Note: the PDK is modified. The flow below ran on ASAP7 with modified .lib files, in which the cells' delays, pin capacitances and power were randomly rescaled. The results are therefore not those of the original ASAP7. The other PDK files (.lef, .gds, wire RC) are unchanged.

$ cat config.mk
export PLATFORM = asap7
export DESIGN_NAME = wb_result_stage_flat
export DESIGN_NICKNAME = d
export VERILOG_FILES = /design/src/rtl/wb_result_stage_if.sv /design/src/rtl/wb_result_stage.sv /design/src/flat_wrapper.sv
export SDC_FILE = /design/constraint.sdc
export NUM_CORES = 1
export LEC_CHECK = 0
export BUFFER_PORTS_ARGS = -buffer_cell BUFx2_ASAP7_75t_R
export CORE_MARGIN = 1.2
export CORE_UTILIZATION = 30
export CORNER = TC
export DETAILED_ROUTE_END_ITERATION = 16
export GPL_TIMING_DRIVEN = 0
export PLACE_DENSITY = 0.61
export SLEW_MARGIN = 15
export SYNTH_ARGS = -nofsm -noshare
export SYNTH_HDL_FRONTEND = slang
export SYNTH_SLANG_ARGS = --single-unit
export TC_NLDM_LIB_FILES = /design/modified/asap7sc7p5t_AO_RVT_TT_nldm_211120.lib /design/modified/asap7sc7p5t_INVBUF_RVT_TT_nldm_220122.lib /design/modified/asap7sc7p5t_OA_RVT_TT_nldm_211120.lib /design/modified/asap7sc7p5t_SIMPLE_RVT_TT_nldm_211120.lib /design/modified/asap7sc7p5t_SEQ_RVT_TT_nldm_220123.lib
$ cat constraint.sdc
# times in ps, capacitances in fF
create_clock -name clk -period 450 [get_ports clk]
set_input_delay 45 -clock clk [delete_from_list [all_inputs] [get_ports clk]]
set_output_delay 45 -clock clk [all_outputs]
set_load 2 [all_outputs]
$ cat src/rtl/wb_result_stage_if.sv
// Writeback result stage bus: upstream source/select/handshake and downstream result/handshake.
// The master side drives sources and out_ready; the slave side is the result stage.
interface wb_result_stage_if #(
   parameter int WIDTH   = 32,
   parameter int NUM_SRC = 4
);
   localparam int SEL_W = $clog2(NUM_SRC);

   logic [NUM_SRC*WIDTH-1:0] src_data;
   logic [SEL_W-1:0]         sel;
   logic [2:0]               funct3;
   logic [1:0]               addr_lo;
   logic                     in_valid;
   logic                     in_ready;
   logic                     flush;
   logic [WIDTH-1:0]         result;
   logic                     out_valid;
   logic                     out_ready;
   logic                     err;

   modport master (
      output src_data, sel, funct3, addr_lo, in_valid, flush, out_ready,
      input  in_ready, result, out_valid, err
   );

   modport slave (
      input  src_data, sel, funct3, addr_lo, in_valid, flush, out_ready,
      output in_ready, result, out_valid, err
   );
endinterface

$ cat src/rtl/wb_result_stage.sv
// Registered writeback result selector: picks one of NUM_SRC sources, formats load data,
// and holds the result in a one-entry valid/ready pipeline register with flush and error flag.
module wb_result_stage #(
   parameter int  WIDTH    = 32,
   parameter int  NUM_SRC  = 4,
   parameter int  LOAD_SRC = 1,
   localparam int SEL_W    = $clog2(NUM_SRC)
) (
   input logic               clk,
   input logic               reset_n,
   wb_result_stage_if.slave  bus
);
   localparam logic [2:0] F3_LB  = 3'b000;
   localparam logic [2:0] F3_LH  = 3'b001;
   localparam logic [2:0] F3_LW  = 3'b010;
   localparam logic [2:0] F3_LBU = 3'b100;
   localparam logic [2:0] F3_LHU = 3'b101;

   logic [WIDTH-1:0] w_sel_data;
   logic             w_in_range;
   logic             w_is_load;
   logic [31:0]      w_word;
   logic [15:0]      w_lane;
   logic [WIDTH-1:0] w_load_res;
   logic             w_load_err;
   logic [WIDTH-1:0] w_next_res;
   logic             w_next_err;
   logic             w_in_ready;
   logic             w_accept;

   logic [WIDTH-1:0] r_result;
   logic             r_err;
   logic             r_valid;

   // Any select value not matched here is out of range (only reachable when NUM_SRC is not 2^n).
   always_comb begin
      w_sel_data = '0;
      w_in_range = 1'b0;
      for (int i = 0; i < NUM_SRC; i++) begin
         if (bus.sel == SEL_W'(i)) begin
            w_sel_data = bus.src_data[i*WIDTH +: WIDTH];
            w_in_range = 1'b1;
         end
      end
   end

   assign w_is_load = (bus.sel == SEL_W'(LOAD_SRC));
   assign w_word    = w_sel_data[31:0];
   assign w_lane    = 16'(w_word >> {bus.addr_lo, 3'b000});

   always_comb begin
      w_load_res = '0;
      w_load_err = 1'b0;
      case (bus.funct3)
         F3_LB:  w_load_res = WIDTH'($signed(w_lane[7:0]));
         F3_LBU: w_load_res = WIDTH'(w_lane[7:0]);
         F3_LH: begin
            if (bus.addr_lo[0]) w_load_err = 1'b1;
            else                w_load_res = WIDTH'($signed(w_lane));
         end
         F3_LHU: begin
            if (bus.addr_lo[0]) w_load_err = 1'b1;
            else                w_load_res = WIDTH'(w_lane);
         end
         F3_LW: begin
            if (bus.addr_lo != 2'b00) w_load_err = 1'b1;
            else                      w_load_res = WIDTH'($signed(w_word));
         end
         default: w_load_err = 1'b1;
      endcase
   end

   // Error cases force a zero result so the register never carries partial load data.
   always_comb begin
      w_next_res = '0;
      w_next_err = 1'b0;
      if (!w_in_range) begin
         w_next_err = 1'b1;
      end else if (w_is_load) begin
         w_next_err = w_load_err;
         w_next_res = w_load_err ? '0 : w_load_res;
      end else begin
         w_next_res = w_sel_data;
      end
   end

   assign w_in_ready = !r_valid || bus.out_ready;
   assign w_accept   = bus.in_valid && w_in_ready;

   // Flush beats both hold and accept; result/err keep their last value across a flush.
   always_ff @(posedge clk or negedge reset_n) begin
      if (!reset_n) begin
         r_valid  <= 1'b0;
         r_result <= '0;
         r_err    <= 1'b0;
      end else begin
         if (bus.flush)       r_valid <= 1'b0;
         else if (w_in_ready) r_valid <= bus.in_valid;
         if (w_accept && !bus.flush) begin
            r_result <= w_next_res;
            r_err    <= w_next_err;
         end
      end
   end

   assign bus.in_ready  = w_in_ready;
   assign bus.result    = r_result;
   assign bus.out_valid = r_valid;
   assign bus.err       = r_err;
endmodule
$ cat src/flat_wrapper.sv
// flat-port wrapper written by rule: the top's interface ports become plain ports
module wb_result_stage_flat 
#(
   parameter int  WIDTH    = 32,
   parameter int  NUM_SRC  = 4,
   parameter int  LOAD_SRC = 1,
   localparam int SEL_W    = $clog2(NUM_SRC)
)
  (clk, reset_n, bus_src_data, bus_sel, bus_funct3, bus_addr_lo, bus_in_valid, bus_flush, bus_out_ready, bus_in_ready, bus_result, bus_out_valid, bus_err);
  wb_result_stage_if #(.WIDTH(WIDTH), .NUM_SRC(NUM_SRC)) bus_i ();
  input logic clk;
  input logic reset_n;
  input wire logic [$bits(bus_i.src_data)-1:0] bus_src_data;
  input wire logic [$bits(bus_i.sel)-1:0] bus_sel;
  input wire logic [$bits(bus_i.funct3)-1:0] bus_funct3;
  input wire logic [$bits(bus_i.addr_lo)-1:0] bus_addr_lo;
  input wire logic [$bits(bus_i.in_valid)-1:0] bus_in_valid;
  input wire logic [$bits(bus_i.flush)-1:0] bus_flush;
  input wire logic [$bits(bus_i.out_ready)-1:0] bus_out_ready;
  output wire logic [$bits(bus_i.in_ready)-1:0] bus_in_ready;
  output wire logic [$bits(bus_i.result)-1:0] bus_result;
  output wire logic [$bits(bus_i.out_valid)-1:0] bus_out_valid;
  output wire logic [$bits(bus_i.err)-1:0] bus_err;
  assign bus_i.src_data = bus_src_data;
  assign bus_i.sel = bus_sel;
  assign bus_i.funct3 = bus_funct3;
  assign bus_i.addr_lo = bus_addr_lo;
  assign bus_i.in_valid = bus_in_valid;
  assign bus_i.flush = bus_flush;
  assign bus_i.out_ready = bus_out_ready;
  assign bus_in_ready = bus_i.in_ready;
  assign bus_result = bus_i.result;
  assign bus_out_valid = bus_i.out_valid;
  assign bus_err = bus_i.err;
  wb_result_stage #(.WIDTH(WIDTH), .NUM_SRC(NUM_SRC), .LOAD_SRC(LOAD_SRC)) u_core (.clk(clk), .reset_n(reset_n), .bus(bus_i));
endmodule
$ cat asap7_excerpts/config.mk
# Excerpt of asap7/config.mk
# A value set with ?= is a default, which the design's own settings replace.
export DONT_USE_CELLS          = *x1p*_ASAP7* *xp*_ASAP7*
export DONT_USE_CELLS          += SDF* ICG*
export PLACE_DENSITY ?= 0.60
export MIN_ROUTING_LAYER       ?= M2
export MIN_CLK_ROUTING_LAYER   ?= M4
export MAX_ROUTING_LAYER       ?= M7
$ cat asap7_excerpts/tech.lef
# Excerpt of asap7/lef/asap7_tech_1x_201209.lef
LAYER M1
  TYPE ROUTING ;
  DIRECTION VERTICAL ;
  PITCH 0.036 ;
  WIDTH 0.018 ;
END M1
LAYER M2
  TYPE ROUTING ;
  DIRECTION HORIZONTAL ;
  WIDTH 0.018 ;
  PITCH 0.045 0.036 ;
END M2
LAYER M3
  TYPE ROUTING ;
  DIRECTION VERTICAL ;
  PITCH 0.036 ;
  WIDTH 0.018 ;
END M3
LAYER M4
  TYPE ROUTING ;
  DIRECTION HORIZONTAL ;
  PITCH 0.048 ;
  WIDTH 0.024 ;
END M4
LAYER M5
  TYPE ROUTING ;
  DIRECTION VERTICAL ;
  PITCH 0.048 ;
  WIDTH 0.024 ;
END M5
LAYER M6
  TYPE ROUTING ;
  DIRECTION HORIZONTAL ;
  PITCH 0.064 ;
  WIDTH 0.032 ;
END M6
LAYER M7
  TYPE ROUTING ;
  DIRECTION VERTICAL ;
  PITCH 0.064 ;
  WIDTH 0.032 ;
  TYPE ROUTING ;
  DIRECTION VERTICAL ;
END M7
# Excerpt of asap7/lef/asap7sc7p5t_28_R_1x_220121a.lef
SITE asap7sc7p5t
  CLASS CORE ;
  SIZE 0.054 BY 0.270 ;
END asap7sc7p5t
$ cat asap7_excerpts/setRC.tcl
# Excerpt of asap7/setRC.tcl
# Resistance in kohm and capacitance in fF, per um of wire. Final timing uses extracted values instead.
set_layer_rc -layer M2 -resistance 4.62311E-02 -capacitance 1.84542E-01
set_layer_rc -layer M3 -resistance 3.63251E-02 -capacitance 1.53955E-01
set_layer_rc -layer M4 -resistance 2.03083E-02 -capacitance 1.89434E-01
set_layer_rc -layer M5 -resistance 1.93005E-02 -capacitance 1.71593E-01
set_layer_rc -layer M6 -resistance 1.18619E-02 -capacitance 1.76146E-01
set_layer_rc -layer M7 -resistance 1.25311E-02 -capacitance 1.47030E-01
set_wire_rc -signal -resistance 3.23151E-02 -capacitance 1.73323E-01
set_wire_rc -clock -resistance 5.13971E-02 -capacitance 1.44549E-01
$ cat asap7_excerpts/modified/cells.lib
/* modified .lib: these are not the original PDK's values */
/* An excerpt, not the whole library; the values are the modified ones that the flow read. Cells:
   for some kinds of gate, the type with the most instances after synthesis of run 1. Some cells of
   the worst setup path after synthesis of run 1 are included. Delay tables are given for some arcs
   of that path, cut to the rows and columns near its slews and loads. Of an arc's conditions, only
   those that set its delay on the path are kept. Further tables are examples, with their first few
   index points only. Units and nominal conditions, the same in each file, are given once.
   Everything else is left out. */
/* /design/modified/asap7sc7p5t_AO_RVT_TT_nldm_211120.lib (modified) */
library (asap7sc7p5t_AO_RVT_TT_nldm_211120) {
  delay_model : table_lookup;
  capacitive_load_unit (1,ff);
  leakage_power_unit : "1pW";
  time_unit : "1ps";
  voltage_unit : "1V";
  nom_voltage : 0.7;
  lu_table_template (delay_template_7x7_x1) {
    variable_1 : input_net_transition;
    variable_2 : total_output_net_capacitance;
  }
  cell (AO21x1_ASAP7_75t_R) {
    area : 0.08748;
    leakage_power () {
      value : 179.573;
    }
    pin (Y) {
      direction : output;
      function : "(A1 * A2) + (B)";
      timing () {
        related_pin : "B";
        timing_sense : positive_unate;
        timing_type : combinational;
        when : "(!A1 * A2)";
        cell_fall (delay_template_7x7_x1) {
          index_1 ("5, 10");
          index_2 ("0.72, 1.44");
          values ( \
            "15.1913, 17.4187", \
            "16.1026, 18.3302" \
          );
        }
      }
    }
    pin (A1) {
      direction : input;
      capacitance : 0.472621;
      rise_capacitance : 0.472621;
      fall_capacitance : 0.465357;
    }
    pin (A2) {
      direction : input;
      capacitance : 0.484517;
      rise_capacitance : 0.484517;
      fall_capacitance : 0.484168;
    }
    pin (B) {
      direction : input;
      capacitance : 0.485126;
      rise_capacitance : 0.479833;
      fall_capacitance : 0.485126;
    }
  }
}
/* /design/modified/asap7sc7p5t_INVBUF_RVT_TT_nldm_220122.lib (modified) */
library (asap7sc7p5t_INVBUF_RVT_TT_nldm_211120) {
  lu_table_template (delay_template_7x7_x1) {
    variable_1 : input_net_transition;
    variable_2 : total_output_net_capacitance;
  }
  cell (BUFx12f_ASAP7_75t_R) {
    area : 0.26244;
    pin (Y) {
      direction : output;
      function : "A";
      timing () {
        related_pin : "A";
        timing_sense : positive_unate;
        timing_type : combinational;
        cell_fall (delay_template_7x7_x1) {
          index_1 ("5, 10");
          index_2 ("5.76, 11.52, 23.04");
          values ( \
            "9.10174, 10.4236, 12.6287", \
            "10.148, 11.4734, 13.6894" \
          );
        }
      }
    }
    pin (A) {
      direction : input;
      capacitance : 2.78803;
      rise_capacitance : 2.78803;
      fall_capacitance : 2.78628;
    }
  }
  cell (BUFx2_ASAP7_75t_R) {
    area : 0.0729;
    leakage_power () {
      value : 185.539;
    }
    pin (Y) {
      direction : output;
      function : "A";
    }
    pin (A) {
      direction : input;
      capacitance : 0.635792;
      rise_capacitance : 0.635792;
      fall_capacitance : 0.635734;
    }
  }
  cell (INVx1_ASAP7_75t_R) {
    area : 0.04374;
    leakage_power () {
      value : 65.9949;
    }
    pin (Y) {
      direction : output;
      function : "!A";
      timing () {
        related_pin : "A";
        timing_sense : negative_unate;
        timing_type : combinational;
        cell_rise (delay_template_7x7_x1) {
          index_1 ("5, 10");
          index_2 ("0.72, 1.44");
          values ( \
            "4.07522, 5.80634", \
            "5.13262, 6.85338" \
          );
        }
      }
    }
    pin (A) {
      direction : input;
      capacitance : 0.545537;
      rise_capacitance : 0.545537;
      fall_capacitance : 0.545289;
    }
  }
}
/* /design/modified/asap7sc7p5t_OA_RVT_TT_nldm_211120.lib (modified) */
library (asap7sc7p5t_OA_RVT_TT_nldm_211120) {
  lu_table_template (delay_template_7x7_x1) {
    variable_1 : input_net_transition;
    variable_2 : total_output_net_capacitance;
  }
  power_lut_template (power_template_7x7_x1) {
    variable_1 : input_transition_time;
    variable_2 : total_output_net_capacitance;
  }
  cell (OA211x2_ASAP7_75t_R) {
    area : 0.11664;
    leakage_power () {
      value : 161.615;
    }
    pin (Y) {
      direction : output;
      function : "(A1 * B * C) + (A2 * B * C)";
      timing () {
        related_pin : "A1";
        timing_sense : positive_unate;
        timing_type : combinational;
        cell_fall (delay_template_7x7_x1) {
          index_1 ("5, 10, 20");
          index_2 ("1.44, 2.88, 5.76");
          values ( \
            "18.6993, 21.0367, 24.7978", \
            "19.4132, 21.733, 25.4825", \
            "20.7953, 23.1274, 26.8904" \
          );
        }
      }
      internal_power () {
        related_pin : "C";
        when : "(!A1 * A2 * B)";
        rise_power (power_template_7x7_x1) {
          index_1 ("5, 10");
          index_2 ("1.44, 2.88");
          values ( \
            "0.122242, 0.126257", \
            "0.120962, 0.125068" \
          );
        }
      }
    }
    pin (A1) {
      direction : input;
      capacitance : 0.512497;
      rise_capacitance : 0.507279;
      fall_capacitance : 0.512497;
    }
    pin (A2) {
      direction : input;
      capacitance : 0.542753;
      rise_capacitance : 0.542484;
      fall_capacitance : 0.542753;
    }
    pin (B) {
      direction : input;
      capacitance : 0.413503;
      rise_capacitance : 0.413503;
      fall_capacitance : 0.406926;
    }
    pin (C) {
      direction : input;
      capacitance : 0.424677;
      rise_capacitance : 0.424677;
      fall_capacitance : 0.415649;
    }
  }
  cell (OA22x2_ASAP7_75t_R) {
    area : 0.1458;
    pin (Y) {
      direction : output;
      function : "(A1 * B1) + (A1 * B2) + (A2 * B1) + (A2 * B2)";
      timing () {
        related_pin : "B1";
        timing_sense : positive_unate;
        timing_type : combinational;
        when : "(A1 * !A2 * !B2)";
        cell_fall (delay_template_7x7_x1) {
          index_1 ("5, 10");
          index_2 ("1.44, 2.88, 5.76");
          values ( \
            "15.3736, 17.5478, 21.0776", \
            "16.1638, 18.3372, 21.8671" \
          );
        }
      }
    }
    pin (A1) {
      direction : input;
      capacitance : 0.574597;
      rise_capacitance : 0.567606;
      fall_capacitance : 0.574597;
    }
    pin (A2) {
      direction : input;
      capacitance : 0.615156;
      rise_capacitance : 0.615156;
      fall_capacitance : 0.614541;
    }
    pin (B1) {
      direction : input;
      capacitance : 0.52516;
      rise_capacitance : 0.525076;
      fall_capacitance : 0.52516;
    }
    pin (B2) {
      direction : input;
      capacitance : 0.582392;
      rise_capacitance : 0.582392;
      fall_capacitance : 0.575254;
    }
  }
}
/* /design/modified/asap7sc7p5t_SIMPLE_RVT_TT_nldm_211120.lib (modified) */
library (asap7sc7p5t_SIMPLE_RVT_TT_nldm_211120) {
  lu_table_template (delay_template_7x7_x1) {
    variable_1 : input_net_transition;
    variable_2 : total_output_net_capacitance;
  }
  power_lut_template (power_template_7x7_x1) {
    variable_1 : input_transition_time;
    variable_2 : total_output_net_capacitance;
  }
  cell (AND2x2_ASAP7_75t_R) {
    area : 0.08748;
    leakage_power () {
      value : 133.31;
    }
    pin (Y) {
      direction : output;
      function : "(A * B)";
      timing () {
        related_pin : "A";
        timing_sense : positive_unate;
        timing_type : combinational;
        cell_rise (delay_template_7x7_x1) {
          index_1 ("5, 10");
          index_2 ("1.44, 2.88");
          values ( \
            "12.1654, 14.4087", \
            "12.9237, 15.1602" \
          );
        }
      }
    }
    pin (A) {
      direction : input;
      capacitance : 0.396327;
      rise_capacitance : 0.396327;
      fall_capacitance : 0.385484;
    }
    pin (B) {
      direction : input;
      capacitance : 0.431584;
      rise_capacitance : 0.43134;
      fall_capacitance : 0.431584;
    }
  }
  cell (NAND2x1_ASAP7_75t_R) {
    area : 0.08748;
    leakage_power () {
      value : 93.0602;
    }
    pin (Y) {
      direction : output;
      function : "(!A) + (!B)";
      timing () {
        related_pin : "A";
        timing_sense : negative_unate;
        timing_type : combinational;
        cell_rise (delay_template_7x7_x1) {
          index_1 ("5, 10");
          index_2 ("0.72, 1.44");
          values ( \
            "10.7922, 13.875", \
            "12.5762, 15.7602" \
          );
        }
      }
      internal_power () {
        related_pin : "B";
        rise_power (power_template_7x7_x1) {
          index_1 ("5, 10, 20");
          index_2 ("0.72, 1.44");
          values ( \
            "0.108581, 0.1129", \
            "0.10431, 0.107694", \
            "0.100084, 0.102659" \
          );
        }
      }
    }
    pin (A) {
      direction : input;
      capacitance : 0.92087;
      rise_capacitance : 0.92087;
      fall_capacitance : 0.887193;
    }
    pin (B) {
      direction : input;
      capacitance : 0.921008;
      rise_capacitance : 0.919624;
      fall_capacitance : 0.921008;
    }
  }
  cell (NOR2x1_ASAP7_75t_R) {
    area : 0.08748;
    leakage_power () {
      value : 77.139;
    }
    pin (Y) {
      direction : output;
      function : "(!A * !B)";
      timing () {
        related_pin : "A";
        timing_sense : negative_unate;
        timing_type : combinational;
        cell_fall (delay_template_7x7_x1) {
          index_1 ("5, 10, 20, 40");
          index_2 ("0.72, 1.44");
          values ( \
            "5.5658, 7.11283", \
            "6.60202, 8.15806", \
            "8.60643, 10.3489", \
            "11.4088, 13.8536" \
          );
        }
      }
    }
    pin (A) {
      direction : input;
      capacitance : 1.1816;
      rise_capacitance : 1.13722;
      fall_capacitance : 1.1816;
    }
    pin (B) {
      direction : input;
      capacitance : 1.20027;
      rise_capacitance : 1.20027;
      fall_capacitance : 1.19736;
    }
  }
  cell (OR3x1_ASAP7_75t_R) {
    area : 0.08748;
    leakage_power () {
      value : 139.289;
    }
    pin (Y) {
      direction : output;
      function : "(A) + (B) + (C)";
      timing () {
        related_pin : "A";
        timing_sense : positive_unate;
        timing_type : combinational;
        cell_rise (delay_template_7x7_x1) {
          index_1 ("5, 10, 20");
          index_2 ("0.72, 1.44");
          values ( \
            "7.84977, 9.65535", \
            "8.83844, 10.6406", \
            "10.5347, 12.3412" \
          );
        }
      }
    }
    pin (A) {
      direction : input;
      capacitance : 0.67432;
      rise_capacitance : 0.67432;
      fall_capacitance : 0.67193;
    }
    pin (B) {
      direction : input;
      capacitance : 0.630491;
      rise_capacitance : 0.617587;
      fall_capacitance : 0.630491;
    }
    pin (C) {
      direction : input;
      capacitance : 0.630817;
      rise_capacitance : 0.616709;
      fall_capacitance : 0.630817;
    }
  }
  cell (TIEHIx1_ASAP7_75t_R) {
    area : 0.04374;
    leakage_power () {
      value : 1.28018;
    }
    pin (H) {
      direction : output;
      function : "1";
    }
  }
}
/* /design/modified/asap7sc7p5t_SEQ_RVT_TT_nldm_220123.lib (modified) */
library (asap7sc7p5t_SEQ_RVT_TT_nldm_220123) {
  lu_table_template (delay_template_7x7) {
    variable_1 : input_net_transition;
    variable_2 : total_output_net_capacitance;
  }
  power_lut_template (passive_power_template_7x1) {
    variable_1 : input_transition_time;
  }
  cell (DFFASRHQNx1_ASAP7_75t_R) {
    area : 0.37908;
    leakage_power () {
      value : 285.669;
    }
    pin (QN) {
      direction : output;
      function : "IQN";
      timing () {
        related_pin : "CLK";
        timing_sense : non_unate;
        timing_type : rising_edge;
        cell_rise (delay_template_7x7) {
          index_1 ("5, 10, 20");
          index_2 ("0.72, 1.44");
          values ( \
            "45.1317, 49.6959", \
            "46.6494, 51.2121", \
            "49.6022, 54.1801" \
          );
        }
      }
    }
    pin (CLK) {
      direction : input;
      capacitance : 0.449012;
      rise_capacitance : 0.449012;
      fall_capacitance : 0.447263;
      internal_power () {
        when : "(!D * !RESETN * !SETN * !QN)";
        rise_power (passive_power_template_7x1) {
          index_1 ("5, 10");
          values ( \
            "0.226962, 0.224492" \
          );
        }
      }
    }
    pin (D) {
      direction : input;
      capacitance : 0.544829;
      rise_capacitance : 0.544829;
      fall_capacitance : 0.541992;
    }
    pin (RESETN) {
      direction : input;
      capacitance : 0.717596;
      rise_capacitance : 0.717596;
      fall_capacitance : 0.715204;
    }
    pin (SETN) {
      direction : input;
      capacitance : 1.04707;
      rise_capacitance : 1.04492;
      fall_capacitance : 1.04707;
    }
    ff (IQN,IQNN) {
      clear : "!SETN";
      clocked_on : "CLK";
      next_state : "!D";
      preset : "!RESETN";
    }
  }
}
# results with the modified .lib
Word-level counts from Yosys, hierarchy flattened. Cells that the tools add are included.

Equal/unequal tests: 7. Multiplexer cells: 22. Shift-type cells: 1. Reductions and logical operators: 11.

Operator list (count): $mux W32 (9); $pmux W32 S5 (1); $shr A32 B5 Y16 (1); $mux W16 (1); $mux W1 (10); $eq A3 B3 Y1 const B (2); $eq A2 B2 Y1 const B (2); $reduce_bool A2 Y1 (2); $reduce_or A2 Y1 (2); $eq A3 B1 Y1 const B (1); $eq A3 B2 Y1 const B (1); $logic_not A3 Y1 (1); $pmux W1 S3 (1); $eq A2 B1 Y1 const B (1); $logic_and A1 B1 Y1 (2); $logic_not A1 Y1 (2); $logic_not A2 Y1 (1); $logic_or A1 B1 Y1 (1).

Flip-flop bits (word level): 34. Output and inout bits: 35. Word-level logic and storage cells: 44. Input bits: 140.

Depth between registers and ports, before layout. Gate-level depths: netlist of run 1.

Depth after elaboration: 11. Mapped depth: 10. Depth with buffers taken out: 7.

Least setup slack after synthesis of run 1. Ideal clock, no wire load.

Path type: input -> register. Start point: input port bus_sel[1]. End point: register u_core.r_result[16] (netlist: u_core.bus.result[16]). Library setup time: 20.0 ps. Required time: 430.0 ps. Slack: 246.8 ps. Stages on the path: 10. Data arrival time: 183.2 ps. Buffers on the path: 3. Cell sequence: BUFx2 -> NOR2x1 -> OA211x2 -> AO21x1 -> OA22x2 -> OA211x2 -> AO21x1 -> BUFx6f -> BUFx12f -> AOI22x1.

Longest elaborated chain between the ends: 11. Elaborated cells between the ends (all ways): 19. Those cells by class: 3 x eq/ne; 1 x shift; 14 x mux; 1 x reduce/logical.

RTL lines: start: declaration (line flat_wrapper.sv:14) `input wire logic [$bits(bus_i.sel)-1:0] bus_sel;`; $logic_not A2 Y1 (line wb_result_stage.sv:40) `if (bus.sel == SEL_W'(i)) begin`; $mux W32 (4 in a row) (line wb_result_stage.sv:40); $shr A32 B5 Y16 (line wb_result_stage.sv:49) `assign w_lane = 16'(w_word >> {bus.addr_lo, 3'b000});`; $mux W32 (line wb_result_stage.sv:58) `if (bus.addr_lo[0]) w_load_err = 1'b1;`; $pmux W32 S5 (line wb_result_stage.sv:54) `case (bus.funct3)`; $mux W32 (line wb_result_stage.sv:81) `w_next_res = w_load_err ? '0 : w_load_res;`; $mux W32 (line wb_result_stage.sv:79) `end else if (w_is_load) begin`; $mux W32 (*) (line wb_result_stage.sv:77) `if (!w_in_range) begin`; end signal: assignment (line wb_result_stage.sv:100) `r_result <= w_next_res;`; end: declaration (line wb_result_stage.sv:31) `logic [WIDTH-1:0] r_result;`.

Mark *: on every way between the ends. The rest lies on a longest branch, timed or not. A chain may end at the register's enable or synchronous reset.

Worst setup path after layout of run 1.
Start point: input port bus_sel[0]. End point: register u_core.r_result[5] (netlist: u_core.bus.result[5]).

Longest elaborated chain between the ends: 11. Elaborated cells between the ends (all ways): 20. Those cells by class: 3 x eq/ne; 1 x shift; 15 x mux; 1 x reduce/logical.

RTL lines (line): $logic_not A2 Y1 (wb_result_stage.sv:40); $mux W32 (4 in a row) (wb_result_stage.sv:40); $shr A32 B5 Y16 (wb_result_stage.sv:49); $mux W16 or $mux W32 (tied branches) (wb_result_stage.sv:62, wb_result_stage.sv:58); $pmux W32 S5 (wb_result_stage.sv:54); $mux W32 (wb_result_stage.sv:81); $mux W32 (wb_result_stage.sv:79); $mux W32 (*) (wb_result_stage.sv:77).

Marked as above.

The excerpt's cells in the synthesized netlist of run 1.
Cells by type: INVx1 (count 78, total area 3.412 um^2); NAND2x1 (count 57, total area 4.986 um^2); OA211x2 (count 55, total area 6.415 um^2); AO21x1 (count 36, total area 3.149 um^2); DFFASRHQNx1 (count 34, total area 12.889 um^2); AND2x2 (count 32, total area 2.799 um^2); BUFx2 (count 32, total area 2.333 um^2); NOR2x1 (count 28, total area 2.449 um^2); OR3x1 (count 28, total area 2.449 um^2); OA22x2 (count 6, total area 0.875 um^2); BUFx12f (count 1, total area 0.262 um^2); TIEHIx1 (count 1, total area 0.044 um^2); other types (18) (count 103, total area 12.262 um^2); total (count 491, total area 54.325 um^2).

Cell delays on the worst setup path before layout of run 1. Ideal clock, no wire load.

Path type: input -> register. Arrival at the input port: 45.0 ps.

Arc by arc: BUFx2 (arc A to Y, edge in and out rise to rise, input transition 0.0 ps, fanout 10, load 5.32 fF, arc delay 13.3 ps); NOR2x1 (arc A to Y, edge in and out rise to fall, input transition 15.1 ps, fanout 2, load 0.78 fF, arc delay 7.8 ps); OA211x2 (arc B to Y, edge in and out fall to fall, input transition 7.8 ps, fanout 1, load 0.49 fF, arc delay 19.7 ps); AO21x1 (arc B to Y, edge in and out fall to fall, input transition 7.3 ps, fanout 1, load 0.53 fF, arc delay 15.0 ps); OA22x2 (arc B1 to Y, edge in and out fall to fall, input transition 6.3 ps, fanout 3, load 1.73 fF, arc delay 16.0 ps); OA211x2 (arc A1 to Y, edge in and out fall to fall, input transition 7.6 ps, fanout 1, load 0.49 fF, arc delay 17.5 ps); AO21x1 (arc B to Y, edge in and out fall to fall, input transition 7.3 ps, fanout 1, load 1.43 fF, arc delay 17.8 ps); BUFx6f (arc A to Y, edge in and out fall to fall, input transition 10.5 ps, fanout 7, load 7.77 fF, arc delay 12.0 ps); BUFx12f (arc A to Y, edge in and out fall to fall, input transition 7.6 ps, fanout 10, load 8.30 fF, arc delay 10.2 ps); AOI22x1 (arc B1 to Y, edge in and out fall to rise, input transition 5.7 ps, fanout 1, load 0.54 fF, arc delay 8.8 ps).

Data arrival time: 183.2 ps. Required time: 430.0 ps. Slack: 246.8 ps.

# results with the modified .lib
==> reports/summary.log, run 1 <==
qor: global_routing.grt.overflow.total 0
qor: global_routing.largest_net_degree_at_the_start_of_global_routing 35
qor: pwr.power.density_cell_area 4089 mW/mm2
qor: sta.timing.final.hold_violations 0
qor: min_path.timing.hold.worst.class primary input to async pin
qor: cells_and_area.final_cell_count_no_fill 803
qor: detailed_routing.detail_route.drc_violations 0
qor: yosys.ys_seq_elements 34
qor: detailed_routing.wl 1735 um
qor: clock_tree.cts-htree-levels 2
qor: detailed_routing.vias_per_cell 6.614
qor: floorplanning.die_width 15.86 um
qor: setup_path.critical_path.endpoint_type flop
qor: clock_tree.clk_root_buffer_cell BUFx4_ASAP7_75t_R
qor: cells_and_area.mostFrequentLayoutCell BUFx2_ASAP7_75t_R
qor: place.hpwlAfterDp 1550 um
qor: clock_tree.ctsResizeCount 0
qor: status.run_status finished clean
qor: detailed_routing.route.detailed.wl_per_inst 2.161 um
qor: yosys.synth_area_per_cell 0.1106 um2
qor: sta.final.setup.tns 0 ps
qor: clock_tree.tritoncts done
qor: setup_path.timing.critical_path.required 463 ps
qor: global_routing.first_pass_grt_wire_length 2608 um
qor: global_routing.grt_usage 0.08266
qor: sta.slew_headroom 0.7014
qor: sta.timing.final.setup_violations 0
qor: sta.timing.clock.skew 1.458 ps
qor: yosys.synth_area 54.33 um2
qor: detailed_routing.postRouteAntennaNets 0
qor: setup_path.critical_path.startpoint_type primary input
qor: detailed_routing.detailedRoute.firstIterationViolations 123
qor: place.gp_congestion 0.5877
qor: yosys.sequential_share_of_the_synthesized_area 0.2373
qor: sta.post-route-period-util 0.4459
qor: floorplanning.core-area 177.2 um2
qor: clock_tree.numClockSinks 34
qor: setup_path.cp_max_fo 10
qor: cells_and_area.mostFrequentLayoutCells 205 x BUFx2_ASAP7_75t_R, 79 x INVx1_ASAP7_75t_R, 57 x NAND2x1_ASAP7_75t_R
qor: floorplanning.design.die.area 251.4 um2
qor: yosys.synth_top_area_share 0.2373
qor: clock_tree.max-clock-path-buffers 2
qor: clock_tree.cts_made_buffers 5
qor: detailed_routing.dr_total_vias 5311
qor: sta.maxSlewViolCount 0
qor: pwr.p_leak 62.06 nW
qor: setup_path.cp.arrival 214 ps
qor: yosys.synth_warnings 1
qor: cells_and_area.nets 844
qor: place.instance_count_after_placement_with_tap_cells_included 795
qor: global_routing.via_count_of_the_first_global_routing_pass 5085
qor: clock_tree.cts.reportedPaths.clkPinSlew 11 ps
qor: cells_and_area.area_delta_synth_final 32.74%
qor: clock_tree.worstSkewPairLatency 30 ps
qor: floorplanning.die_height 15.86 um
qor: flow_run.max-cap-violations 0
qor: clock_tree.cts-hold-fix-buffers 0
qor: floorplanning.floorplan.initialDensity 0.3066
qor: sta.period_needed 200.7 ps
qor: detailed_routing.drt_pre_antenna_iters 4
qor: yosys.netlist.top_cell.by_area DFFASRHQNx1_ASAP7_75t_R
qor: sta.max_clock_freq 4983 MHz
qor: yosys.ys.flop_type DFFASRHQNx1_ASAP7_75t_R
qor: place.io_buffer_count 173
qor: cells_and_area.antenna_cells_inserted 0
qor: floorplanning.num_rows 49
qor: yosys.async_flop_share 1.000
qor: setup_path.worst-setup-path-type primary input to flop
qor: yosys.yosys.cell_types.count 30
qor: pwr.peakVddDrop 1.102 mV
qor: sta.unrepaired_setup_endpoints_after_global_routing no
qor: cells_and_area.fraction_of_final_layout_cells_with_drive_strength_greater_than_1 0.4823
qor: yosys.post_synth_inst_count 491
qor: sta.tightestPinTransition 95.57 ps
qor: clock_tree.post-cts-setup-buffers 0
qor: yosys.yosys-top-cells-area DFFASRHQNx1_ASAP7_75t_R 24%, OA211x2_ASAP7_75t_R 12%, NAND2x1_ASAP7_75t_R 9.2%, INVx1_ASAP7_75t_R 6.3%, AO21x1_ASAP7_75t_R 5.8%
qor: floorplanning.top_level_ports 175
-- stage by stage --
stage	area [um2]	hold slack [ps]	setup slack [ps]	power [mW]	utilization
floorplan	55.77	26.38	246.8	0.1912	-
global placement	71.24	46.53	218.1	0.2416	0.4021
detailed placement	71.24	46.83	216.0	0.2437	0.4021
CTS	72.11	19.23	251.0	0.2969	0.4070
global route	72.11	18.34	245.7	0.3094	0.4070
finish	72.11	16.57	249.3	0.2949	0.4070
-- synth_stat cells (all sizes together) (6+ instances only) --
| master | n |
|---|---|
| OR3 | 28 |
| AO221 | 8 |
| AND2 | 32 |
| OA21 | 13 |
| OR2 | 14 |
| AOI21 | 11 |
| BUF | 39 |
| OA22 | 6 |
| AO21 | 36 |
| AOI22 | 21 |
| INV | 79 |
| DFFASRHQN | 34 |
| OA211 | 55 |
| NAND2 | 57 |
| OAI21 | 11 |
| NOR2 | 28 |
-- layout make-up --
cell class,count,area (um2)
tie cells,34,1.487
clock buffers,7,0.8311
clock inverters,1,0.04374
multi-input cells,338,34.66
flip-flops and latches,34,12.89
repair buffers,173,12.61
plain buffers,39,3.266
well taps,98,2.858
fillers,959,105.1
inverters,79,3.470
-- path summary, 6_finish.rpt --
| path | from | to | slack (ps) | cells past startpoint |
|---|---|---|---|---|
| max | bus_sel[0] | u_core.bus.result[5] | 249 | 10 |
| min | reset_n | u_core.bus.result[6] | 17 | 1 |
| max reg2reg | u_core.bus.out_valid | u_core.bus.result[25] | 265 | 6 |
| min reg2reg | u_core.bus.result[24] | u_core.bus.result[24] | 47 | 1 |
| max in group asynchronous | reset_n | u_core.bus.result[17] | 405 | 1 |
| min in group clk | bus_flush | u_core.bus.out_valid | 24 | 3 |
-- sequential cells by signal, summed over array words and instances, names as in the netlist --
register              flops
u_core.bus.err            1
u_core.bus.out_valid      1
u_core.bus.result        32
-- worst max-delay path: stages --
cell and delay (ps):
BUFx2_ASAP7_75t_R 13, BUFx6f_ASAP7_75t_R 11, BUFx3_ASAP7_75t_R 15, BUFx2_ASAP7_75t_R 18, BUFx2_ASAP7_75t_R 18, OA211x2_ASAP7_75t_R 21
OR3x1_ASAP7_75t_R 17, OA211x2_ASAP7_75t_R 20, OR3x1_ASAP7_75t_R 20, AOI22x1_ASAP7_75t_R 11
-- where the power goes --
| part | total [mW] | switching, mW | internal, mW |
|---|---|---|---|
| Clock | 0.0534 | 0.0296 | 0.0238 |
| Combinational | 0.145 | 0.0873 | 0.0573 |
| Sequential | 0.0969 | 0.0115 | 0.0853 |
-- metal layers --
layer  GRT usage  routed length, um  up-vias  part of all wire
M1             -                  -     2067                 -
M6             0                  0        0                 0
M4       0.04357                225      126              0.13
M5       0.03564                129        0             0.074
M2        0.1693                610     2728              0.35
M7             0                  0        -                 0
M3        0.1576                770      390              0.44
-- logic make-up after synthesis --
| group | count (synthesis) | synth area share |
|---|---|---|
| buffers and inverters | 118 | 0.1240 |
| AOI/OAI and AO/OA | 169 | 0.3639 |
| other | 1 | 0.0008052 |
| and+or+nand+nor | 169 | 0.2740 |
| DFF | 34 | 0.2373 |
Power figures use the tool's default switching activity.
==> run 2, diff against run 1 <==
Clock period 450 ps to 190 ps, I/O delays scaled along.
# results with the modified .lib
==> reports/summary.log, run 2 (synthesized netlist as in run 1, its figures left out) <==
qor: sta.slew_headroom 0.7084 [was 0.7014]
qor: place.instance_count_after_placement_with_tap_cells_included 795 [unchanged]
qor: sta.final.setup.tns 0 ps [unchanged]
qor: sta.timing.clock.skew 1.464 ps [was 1.458 ps]
qor: cells_and_area.final-seq-area 12.89 um2 [unchanged]
qor: detailed_routing.vias_per_cell 6.603 [was 6.614]
qor: setup_path.worst_path_cell_trace NOR2x1 > INVx1 > AND3x1 > OA211x2 > AO21x1 > BUFx6f > BUFx12f > AOI22x1 [was BUFx2 > BUFx6f > BUFx3 > BUFx2 > BUFx2 > OA211x2 > OR3x1 > OA211x2 > OR3x1 > AOI22x1]
qor: setup_path.worst_path_max_delay_cell DFFASRHQNx1_ASAP7_75t_R [was OA211x2_ASAP7_75t_R]
qor: floorplanning.floorplan.initialDensity 0.3066 [unchanged]
qor: clock_tree.worstSkewPairLatency 30 ps [about the same]
qor: detailed_routing.dr_total_vias 5322 [was 5311]
qor: cells_and_area.mostFrequentLayoutCells 207 x BUFx2_ASAP7_75t_R, 79 x INVx1_ASAP7_75t_R, 57 x NAND2x1_ASAP7_75t_R [was 205 x BUFx2_ASAP7_75t_R, 79 x INVx1_ASAP7_75t_R, 57 x NAND2x1_ASAP7_75t_R]
qor: setup_path.critical_path.startpoint_type flop [was primary input]
qor: detailed_routing.detail_route.drc_violations 0 [unchanged]
qor: sta.tightestPinTransition 93.32 ps [was 95.57 ps]
qor: clock_tree.cts.reportedPaths.clkPinSlew 11 ps [about the same]
qor: clock_tree.numClockSinks 34 [unchanged]
qor: sta.hold_ws -1.003 ps [was 16.57 ps]
qor: sta.max_clock_freq 5427 MHz
qor: detailed_routing.wl 1733 um [was 1735 um]
qor: place.post_dp_cell_area 71.24 um2 [unchanged]
qor: status.violations negative hold slack
qor: sta.timing.final.hold_violations 1 [was 0]
qor: cells_and_area.multi_input_comb_area 34.66 um2 [unchanged]
qor: clock_tree.max-clock-path-buffers 2 [unchanged]
qor: status.run_status finished with violations [was finished clean]
qor: detailed_routing.drt_pre_antenna_iters 4 [unchanged]
qor: place.hpwlAfterDp 1550 um [unchanged]
qor: cells_and_area.antenna_cells_inserted 0 [unchanged]
qor: clock_tree.tritoncts done [unchanged]
qor: cells_and_area.post_route_cell_area 72.35 um2 [was 72.11 um2]
qor: detailed_routing.route.detailed.wl_per_inst 2.150 um [was 2.161 um]
qor: setup_path.critical_path.endpoint_type flop [unchanged]
qor: clock_tree.clk_root_buffer_cell BUFx4_ASAP7_75t_R [unchanged]
qor: setup_path.cp_slowest_stage_delay 55 ps [was 21 ps]
qor: setup_path.worst-r2r-setup-slack 6 ps [was 265 ps]
qor: floorplanning.die_width 15.86 um [unchanged]
qor: global_routing.via_count_of_the_first_global_routing_pass 5100 [was 5085]
qor: sta.unrepaired_setup_endpoints_after_global_routing no [unchanged]
qor: setup_path.cp.arrival 199 ps [was 214 ps]
qor: global_routing.first_pass_grt_wire_length 2611 um [was 2608 um]
qor: detailed_routing.detailedRoute.firstIterationViolations 110 [was 123]
qor: floorplanning.die_height 15.86 um [unchanged]
qor: floorplanning.num_rows 49 [unchanged]
qor: floorplanning.top_level_ports 175 [unchanged]
qor: global_routing.largest_net_degree_at_the_start_of_global_routing 35 [unchanged]
qor: sta.maxSlewViolCount 0 [unchanged]
qor: sta.timing.final.setup_violations 0 [unchanged]
qor: global_routing.grt.overflow.total 0 [unchanged]
qor: cells_and_area.nets 847 [was 844]
qor: cells_and_area.final_cell_count_no_fill 806 [was 803]
qor: pwr.power.density_cell_area 9668 mW/mm2 [was 4089 mW/mm2]
qor: sta.period_needed 184.2 ps
qor: cells_and_area.fraction_of_final_layout_cells_with_drive_strength_greater_than_1 0.4845 [was 0.4823]
qor: setup_path.cp_max_fo 10 [unchanged]
qor: pwr.peakVddDrop 2.626 mV [was 1.102 mV]
qor: floorplanning.core-area 177.2 um2 [unchanged]
qor: sta.post-route-period-util 0.9697
qor: clock_tree.cts_made_buffers 5 [unchanged]
qor: min_path.timing.hold.worst.class primary input to async pin [unchanged]
qor: global_routing.grt_usage 0.08269 [was 0.08266]
qor: place.io_buffer_count 173 [unchanged]
qor: floorplanning.design.die.area 251.4 um2 [unchanged]
qor: clock_tree.cts-htree-levels 2 [unchanged]
qor: setup_path.timing.critical_path.required 204 ps [was 463 ps]
qor: pwr.p_leak 62.41 nW [was 62.06 nW]
qor: detailed_routing.postRouteAntennaNets 0 [unchanged]
qor: cells_and_area.mostFrequentLayoutCell BUFx2_ASAP7_75t_R [unchanged]
qor: flow_run.max-cap-violations 0 [unchanged]
qor: cells_and_area.largest_reg_flops 32 [unchanged]
qor: setup_path.worst-setup-path-type flop to flop [was primary input to flop]
qor: cells_and_area.fillerInstances 957 [was 959]
qor: cells_and_area.area_delta_synth_final 33.17% [was 32.74%]
qor: place.gp_congestion 0.5877 [unchanged]
[run 2: cell count changes in the layout (fill, tap and decap cells not counted), sizes merged]
cell / previous run / this run
BUF: 219 / 222
[run 2: layout make-up]
cell class | instances | share of cell area
buffer | 39 | 0.04534
clock buffer | 7 | 0.01149
clock inverter | 1 | 0.0006046
inverter | 79 | 0.04796
multi-input combinational | 338 | 0.4790
sequential | 34 | 0.1782
tap | 98 | 0.03950
tie | 34 | 0.02056
timing repair buffer | 176 | 0.1773
[run 2: worst paths after layout]
| path | cells past startpoint | end | start |
|---|---|---|---|
| worst min-delay path | 2 | u_core.bus.result[6] | reset_n |
| worst min register to register | 1 | u_core.bus.result[24] | u_core.bus.result[24] |
| max in group asynchronous | 2 | u_core.bus.result[17] | reset_n |
| worst max register to register | 8 | u_core.bus.result[25] | u_core.bus.out_valid |
| worst max-delay path | 8 | u_core.bus.result[25] | u_core.bus.out_valid |
| min in group clk | 3 | u_core.bus.result[7] | bus_funct3[1] |
[run 2: stage by stage]
step	util	setup slack, ps	power, mW	hold slack (ps)
after floorplan	-	12.81	0.4527	0.3770
after global routing	0.4083	1.301	0.7339	1.032
final	0.4083	5.750	0.6994	-1.003
after detailed placement	0.4021	-18.04	0.5770	27.49
after global placement	0.4021	-15.92	0.5722	28.20
after CTS	0.4082	6.221	0.7040	1.499
[run 2: metal layers]
| layer | global-route usage | up-vias | wire, um |
|---|---|---|---|
| M3 | 0.1578 | 398 | 769 |
| M2 | 0.1693 | 2720 | 608 |
| M7 | 0 | - | 0 |
| M5 | 0.03531 | 0 | 129 |
| M1 | - | 2073 | - |
| M6 | 0 | 0 | 0 |
| M4 | 0.04373 | 131 | 225 |
[run 2: repair_timing]
action	4_1_cts	5_1_grt
hold endpoints to repair	28	0
setup buffers	0	0
hold buffers	3	0
gates resized for setup	0	1
endpoints found under the setup margin	0	5
[run 2: power by group]
group / internal, mW / total [mW] / switching [mW] / leakage (nW)
combinational: 0.136 / 0.343 / 0.207 / 55.0
sequential: 0.202 / 0.229 / 0.0273 / 5.99
clock: 0.0562 / 0.127 / 0.0703 / 1.45
total: 0.395 / 0.699 / 0.305 / 62.4
[run 2: worst max-delay path, delay by kind of cell, from the launching register on]
| family | cells | cell delay (ps) |
|---|---|---|
| flip-flops | 1 | 55 |
| AO/OA/AOI/OAI | 3 | 50 |
| buffers and inverters | 3 | 29 |
| AND/OR/NAND/NOR | 2 | 28 |
==> run 3, diff against run 2 <==
Settings changed: PLACE_DENSITY 0.61 to default.
# results with the modified .lib
==> reports/summary.log, run 3 (synthesized netlist as in run 1, its figures left out) <==
qor: status.run_status finished with violations [unchanged]
qor: status.violations negative hold slack [unchanged]
qor: clock_tree.tritoncts done [unchanged]
qor: place.gp_congestion 0.5831 [was 0.5877]
qor: clock_tree.max-clock-path-buffers 2 [unchanged]
qor: detailed_routing.length_of_routed_wiring_on_m2 617 um [was 608 um]
qor: setup_path.worstPathBufferInverterCount 3 [unchanged]
qor: clock_tree.numClockSinks 34 [unchanged]
qor: pwr.p_leak 62.35 nW [was 62.41 nW]
qor: pwr.combinationalPowerShare 0.491 [about the same]
qor: setup_path.worst-setup-path-type flop to flop [unchanged]
qor: cells_and_area.fillerInstances 947 [was 957]
qor: clock_tree.cts.reportedPaths.clkPinSlew 12 ps [was 11 ps]
qor: cells_and_area.final_cell_count_no_fill 806 [unchanged]
qor: detailed_routing.vias_per_cell 6.535 [was 6.603]
qor: place.instance_count_after_placement_with_tap_cells_included 795 [unchanged]
qor: detailed_routing.detailroute.wirelength.m4 205 um [was 225 um]
qor: sta.tightestPinTransition 91.81 ps [was 93.32 ps]
qor: clock_tree.cts-htree-levels 2 [unchanged]
qor: cells_and_area.mostFrequentLayoutCells 208 x BUFx2_ASAP7_75t_R, 79 x INVx1_ASAP7_75t_R, 57 x NAND2x1_ASAP7_75t_R [was 207 x BUFx2_ASAP7_75t_R, 79 x INVx1_ASAP7_75t_R, 57 x NAND2x1_ASAP7_75t_R]
qor: cells_and_area.core_util_final 0.4082 [was 0.4083]
qor: pwr.power.density_cell_area 9657 mW/mm2 [was 9668 mW/mm2]
qor: detailed_routing.detail_route.drc_violations 0 [unchanged]
qor: clock_tree.post-cts-setup-buffers 0 [unchanged]
qor: floorplanning.num_rows 49 [unchanged]
qor: setup_path.cp_slowest_stage_delay 54 ps [was 55 ps]
qor: sta.period_needed 183.6 ps [was 184.2 ps]
qor: pwr.clkPwrFrac 0.182 [was 0.181]
qor: cells_and_area.largest_reg_flops 32 [unchanged]
qor: floorplanning.top_level_ports 175 [unchanged]
qor: sta.max_clock_freq 5446 MHz [was 5427 MHz]
qor: pwr.power_switching 0.3038 mW [was 0.3045 mW]
qor: setup_path.worst_path_cell_trace NOR2x1 > OR3x1 > BUFx2 > BUFx2 > BUFx2 > AOI22x1 [was NOR2x1 > INVx1 > AND3x1 > OA211x2 > AO21x1 > BUFx6f > BUFx12f > AOI22x1]
qor: cells_and_area.nets 847 [unchanged]
qor: min_path.timing.hold.worst.class primary input to async pin [unchanged]
qor: clock_tree.cts_made_buffers 5 [unchanged]
qor: global_routing.grt.overflow.total 0 [unchanged]
qor: cells_and_area.fraction_of_final_layout_cells_with_drive_strength_greater_than_1 0.4845 [unchanged]
qor: setup_path.timing.critical_path.required 205 ps [was 204 ps]
qor: cells_and_area.antenna_cells_inserted 0 [unchanged]
qor: sta.timing.final.setup_violations 0 [unchanged]
qor: global_routing.via_count_of_the_first_global_routing_pass 5176 [was 5100]
qor: cells_and_area.mostFrequentLayoutCell BUFx2_ASAP7_75t_R [unchanged]
qor: detailed_routing.detailedRoute.firstIterationViolations 121 [was 110]
qor: clock_tree.clk_root_buffer_cell BUFx4_ASAP7_75t_R [unchanged]
qor: place.post_dp_cell_area 71.24 um2 [unchanged]
qor: cells_and_area.post_route_cell_area 72.33 um2 [was 72.35 um2]
qor: place.hpwlAfterDp 1548 um [was 1550 um]
qor: pwr.internal-power 0.3946 mW [was 0.3948 mW]
qor: detailed_routing.wl 1736 um [was 1733 um]
qor: setup_path.critical_path.endpoint_type flop [unchanged]
qor: sta.final.setup.tns 0 ps [unchanged]
qor: sta.hold_ws -0.6269 ps [was -1.003 ps]
qor: setup_path.worst_path_max_delay_cell DFFASRHQNx1_ASAP7_75t_R [unchanged]
qor: detailed_routing.postRouteAntennaNets 0 [unchanged]
qor: setup_path.critical_path.most_common_cell BUFx2_ASAP7_75t_R
qor: floorplanning.core-area 177.2 um2 [unchanged]
qor: clock_tree.worstSkewPairLatency 30 ps [about the same]
qor: global_routing.largest_net_degree_at_the_start_of_global_routing 35 [unchanged]
qor: floorplanning.floorplan.initialDensity 0.3066 [unchanged]
qor: setup_path.critical_path.startpoint_type flop [unchanged]
qor: cells_and_area.area_delta_synth_final 33.15% [was 33.17%]
qor: floorplanning.die_height 15.86 um [unchanged]
qor: detailed_routing.routed-wl-m3 772 um [was 769 um]
qor: global_routing.grt_usage 0.08322 [was 0.08269]
qor: clock_tree.ctsResizeCount 0 [unchanged]
qor: pwr.peakVddDrop 2.255 mV [was 2.626 mV]
qor: place.io_buffer_count 173 [unchanged]
qor: sta.maxSlewViolCount 0 [unchanged]
qor: sta.slew_headroom 0.7131 [was 0.7084]
qor: detailed_routing.dr_total_vias 5267 [was 5322]
qor: sta.post-route-period-util 0.9665 [was 0.9697]
qor: sta.timing.final.hold_violations 2 [was 1]
qor: flow_run.max-cap-violations 0 [unchanged]
qor: pwr.netSwitchingFraction 0.4350 [was 0.4354]
qor: global_routing.first_pass_grt_wire_length 2638 um [was 2611 um]
qor: pwr.p_seq_frac 0.328 [about the same]
qor: pwr.power 0.6985 mW [was 0.6994 mW]
qor: setup_path.cp_max_fo 10 [unchanged]
qor: detailed_routing.drt_pre_antenna_iters 4 [unchanged]
qor: floorplanning.die_width 15.86 um [unchanged]
qor: setup_path.cp.arrival 198 ps [was 199 ps]
qor: detailed_routing.route.detailed.wl_per_inst 2.154 um [was 2.150 um]
qor: floorplanning.design.die.area 251.4 um2 [unchanged]
qor: sta.unrepaired_setup_endpoints_after_global_routing no [unchanged]
qor: clock_tree.cts-hold-fix-buffers 3 [unchanged]
qor: setup_path.cpLargestDelayFamily buffers and inverters [was flip-flops]
qor: sta.timing.clock.skew 1.041 ps [was 1.464 ps]
[run 3: area by class of cell]
class	instances	area, um2	area share
multi-input cells	338	34.66	0.4791
well taps	98	2.858	0.03951
flip-flops and latches	34	12.89	0.1782
tie cells	34	1.487	0.02056
repair buffers	176	12.83	0.1774
clock buffers	7	0.8311	0.01149
clock inverters	1	0.04374	0.0006047
inverters	79	3.470	0.04797
plain buffers	39	3.266	0.04515
[run 3: final timing paths]
check | start | endpoint | slack [ps] | cells past startpoint
max reg2reg | u_core.bus.out_valid | u_core.bus.result[25] | 6 | 6
max | u_core.bus.out_valid | u_core.bus.result[25] | 6 | 6
max in group asynchronous | reset_n | u_core.bus.result[24] | 164 | 2
min in group clk | bus_funct3[1] | u_core.bus.result[7] | 7 | 3
min | reset_n | u_core.bus.result[3] | -0.6 | 2
min reg2reg | u_core.bus.result[15] | u_core.bus.result[15] | 46 | 1
[run 3: power groups by stage]
stage                     sequential, mW  combinational, mW  clock [mW]
after floorplan                    0.226              0.226           0
after global placement             0.231              0.341           0
after detailed placement           0.232              0.344           0
after CTS                          0.229              0.346       0.128
after global routing               0.232              0.366       0.135
final                              0.229              0.343       0.127
[run 3: worst reg2reg max path, stage delays in order (launching register included)]
cell	delay, ps
DFFASRHQNx1_ASAP7_75t_R	54
NOR2x1_ASAP7_75t_R	13
OR3x1_ASAP7_75t_R	21
BUFx2_ASAP7_75t_R	18
BUFx2_ASAP7_75t_R	22
BUFx2_ASAP7_75t_R	24
AOI22x1_ASAP7_75t_R	16
[run 3: layer usage]
metal / global-route usage / share of wire
M2: 0.1710 / 0.36
M3: 0.1595 / 0.44
M4: 0.04056 / 0.12
M5: 0.03746 / 0.081
M6: 0 / 0
M7: 0 / 0
[run 3: per-stage QoR]
| stage | hold WS [ps] | worst slack [ps] |
|---|---|---|
| 2_1_floorplan | 0.3770 | 12.81 |
| 3_3_place_gp | 27.82 | -15.40 |
| 4_1_cts | 1.785 | 5.101 |
| 3_5_place_dp | 27.84 | -17.36 |
| 5_1_grt | 2.579 | 0.4477 |
| 6_report | -0.6269 | 6.371 |
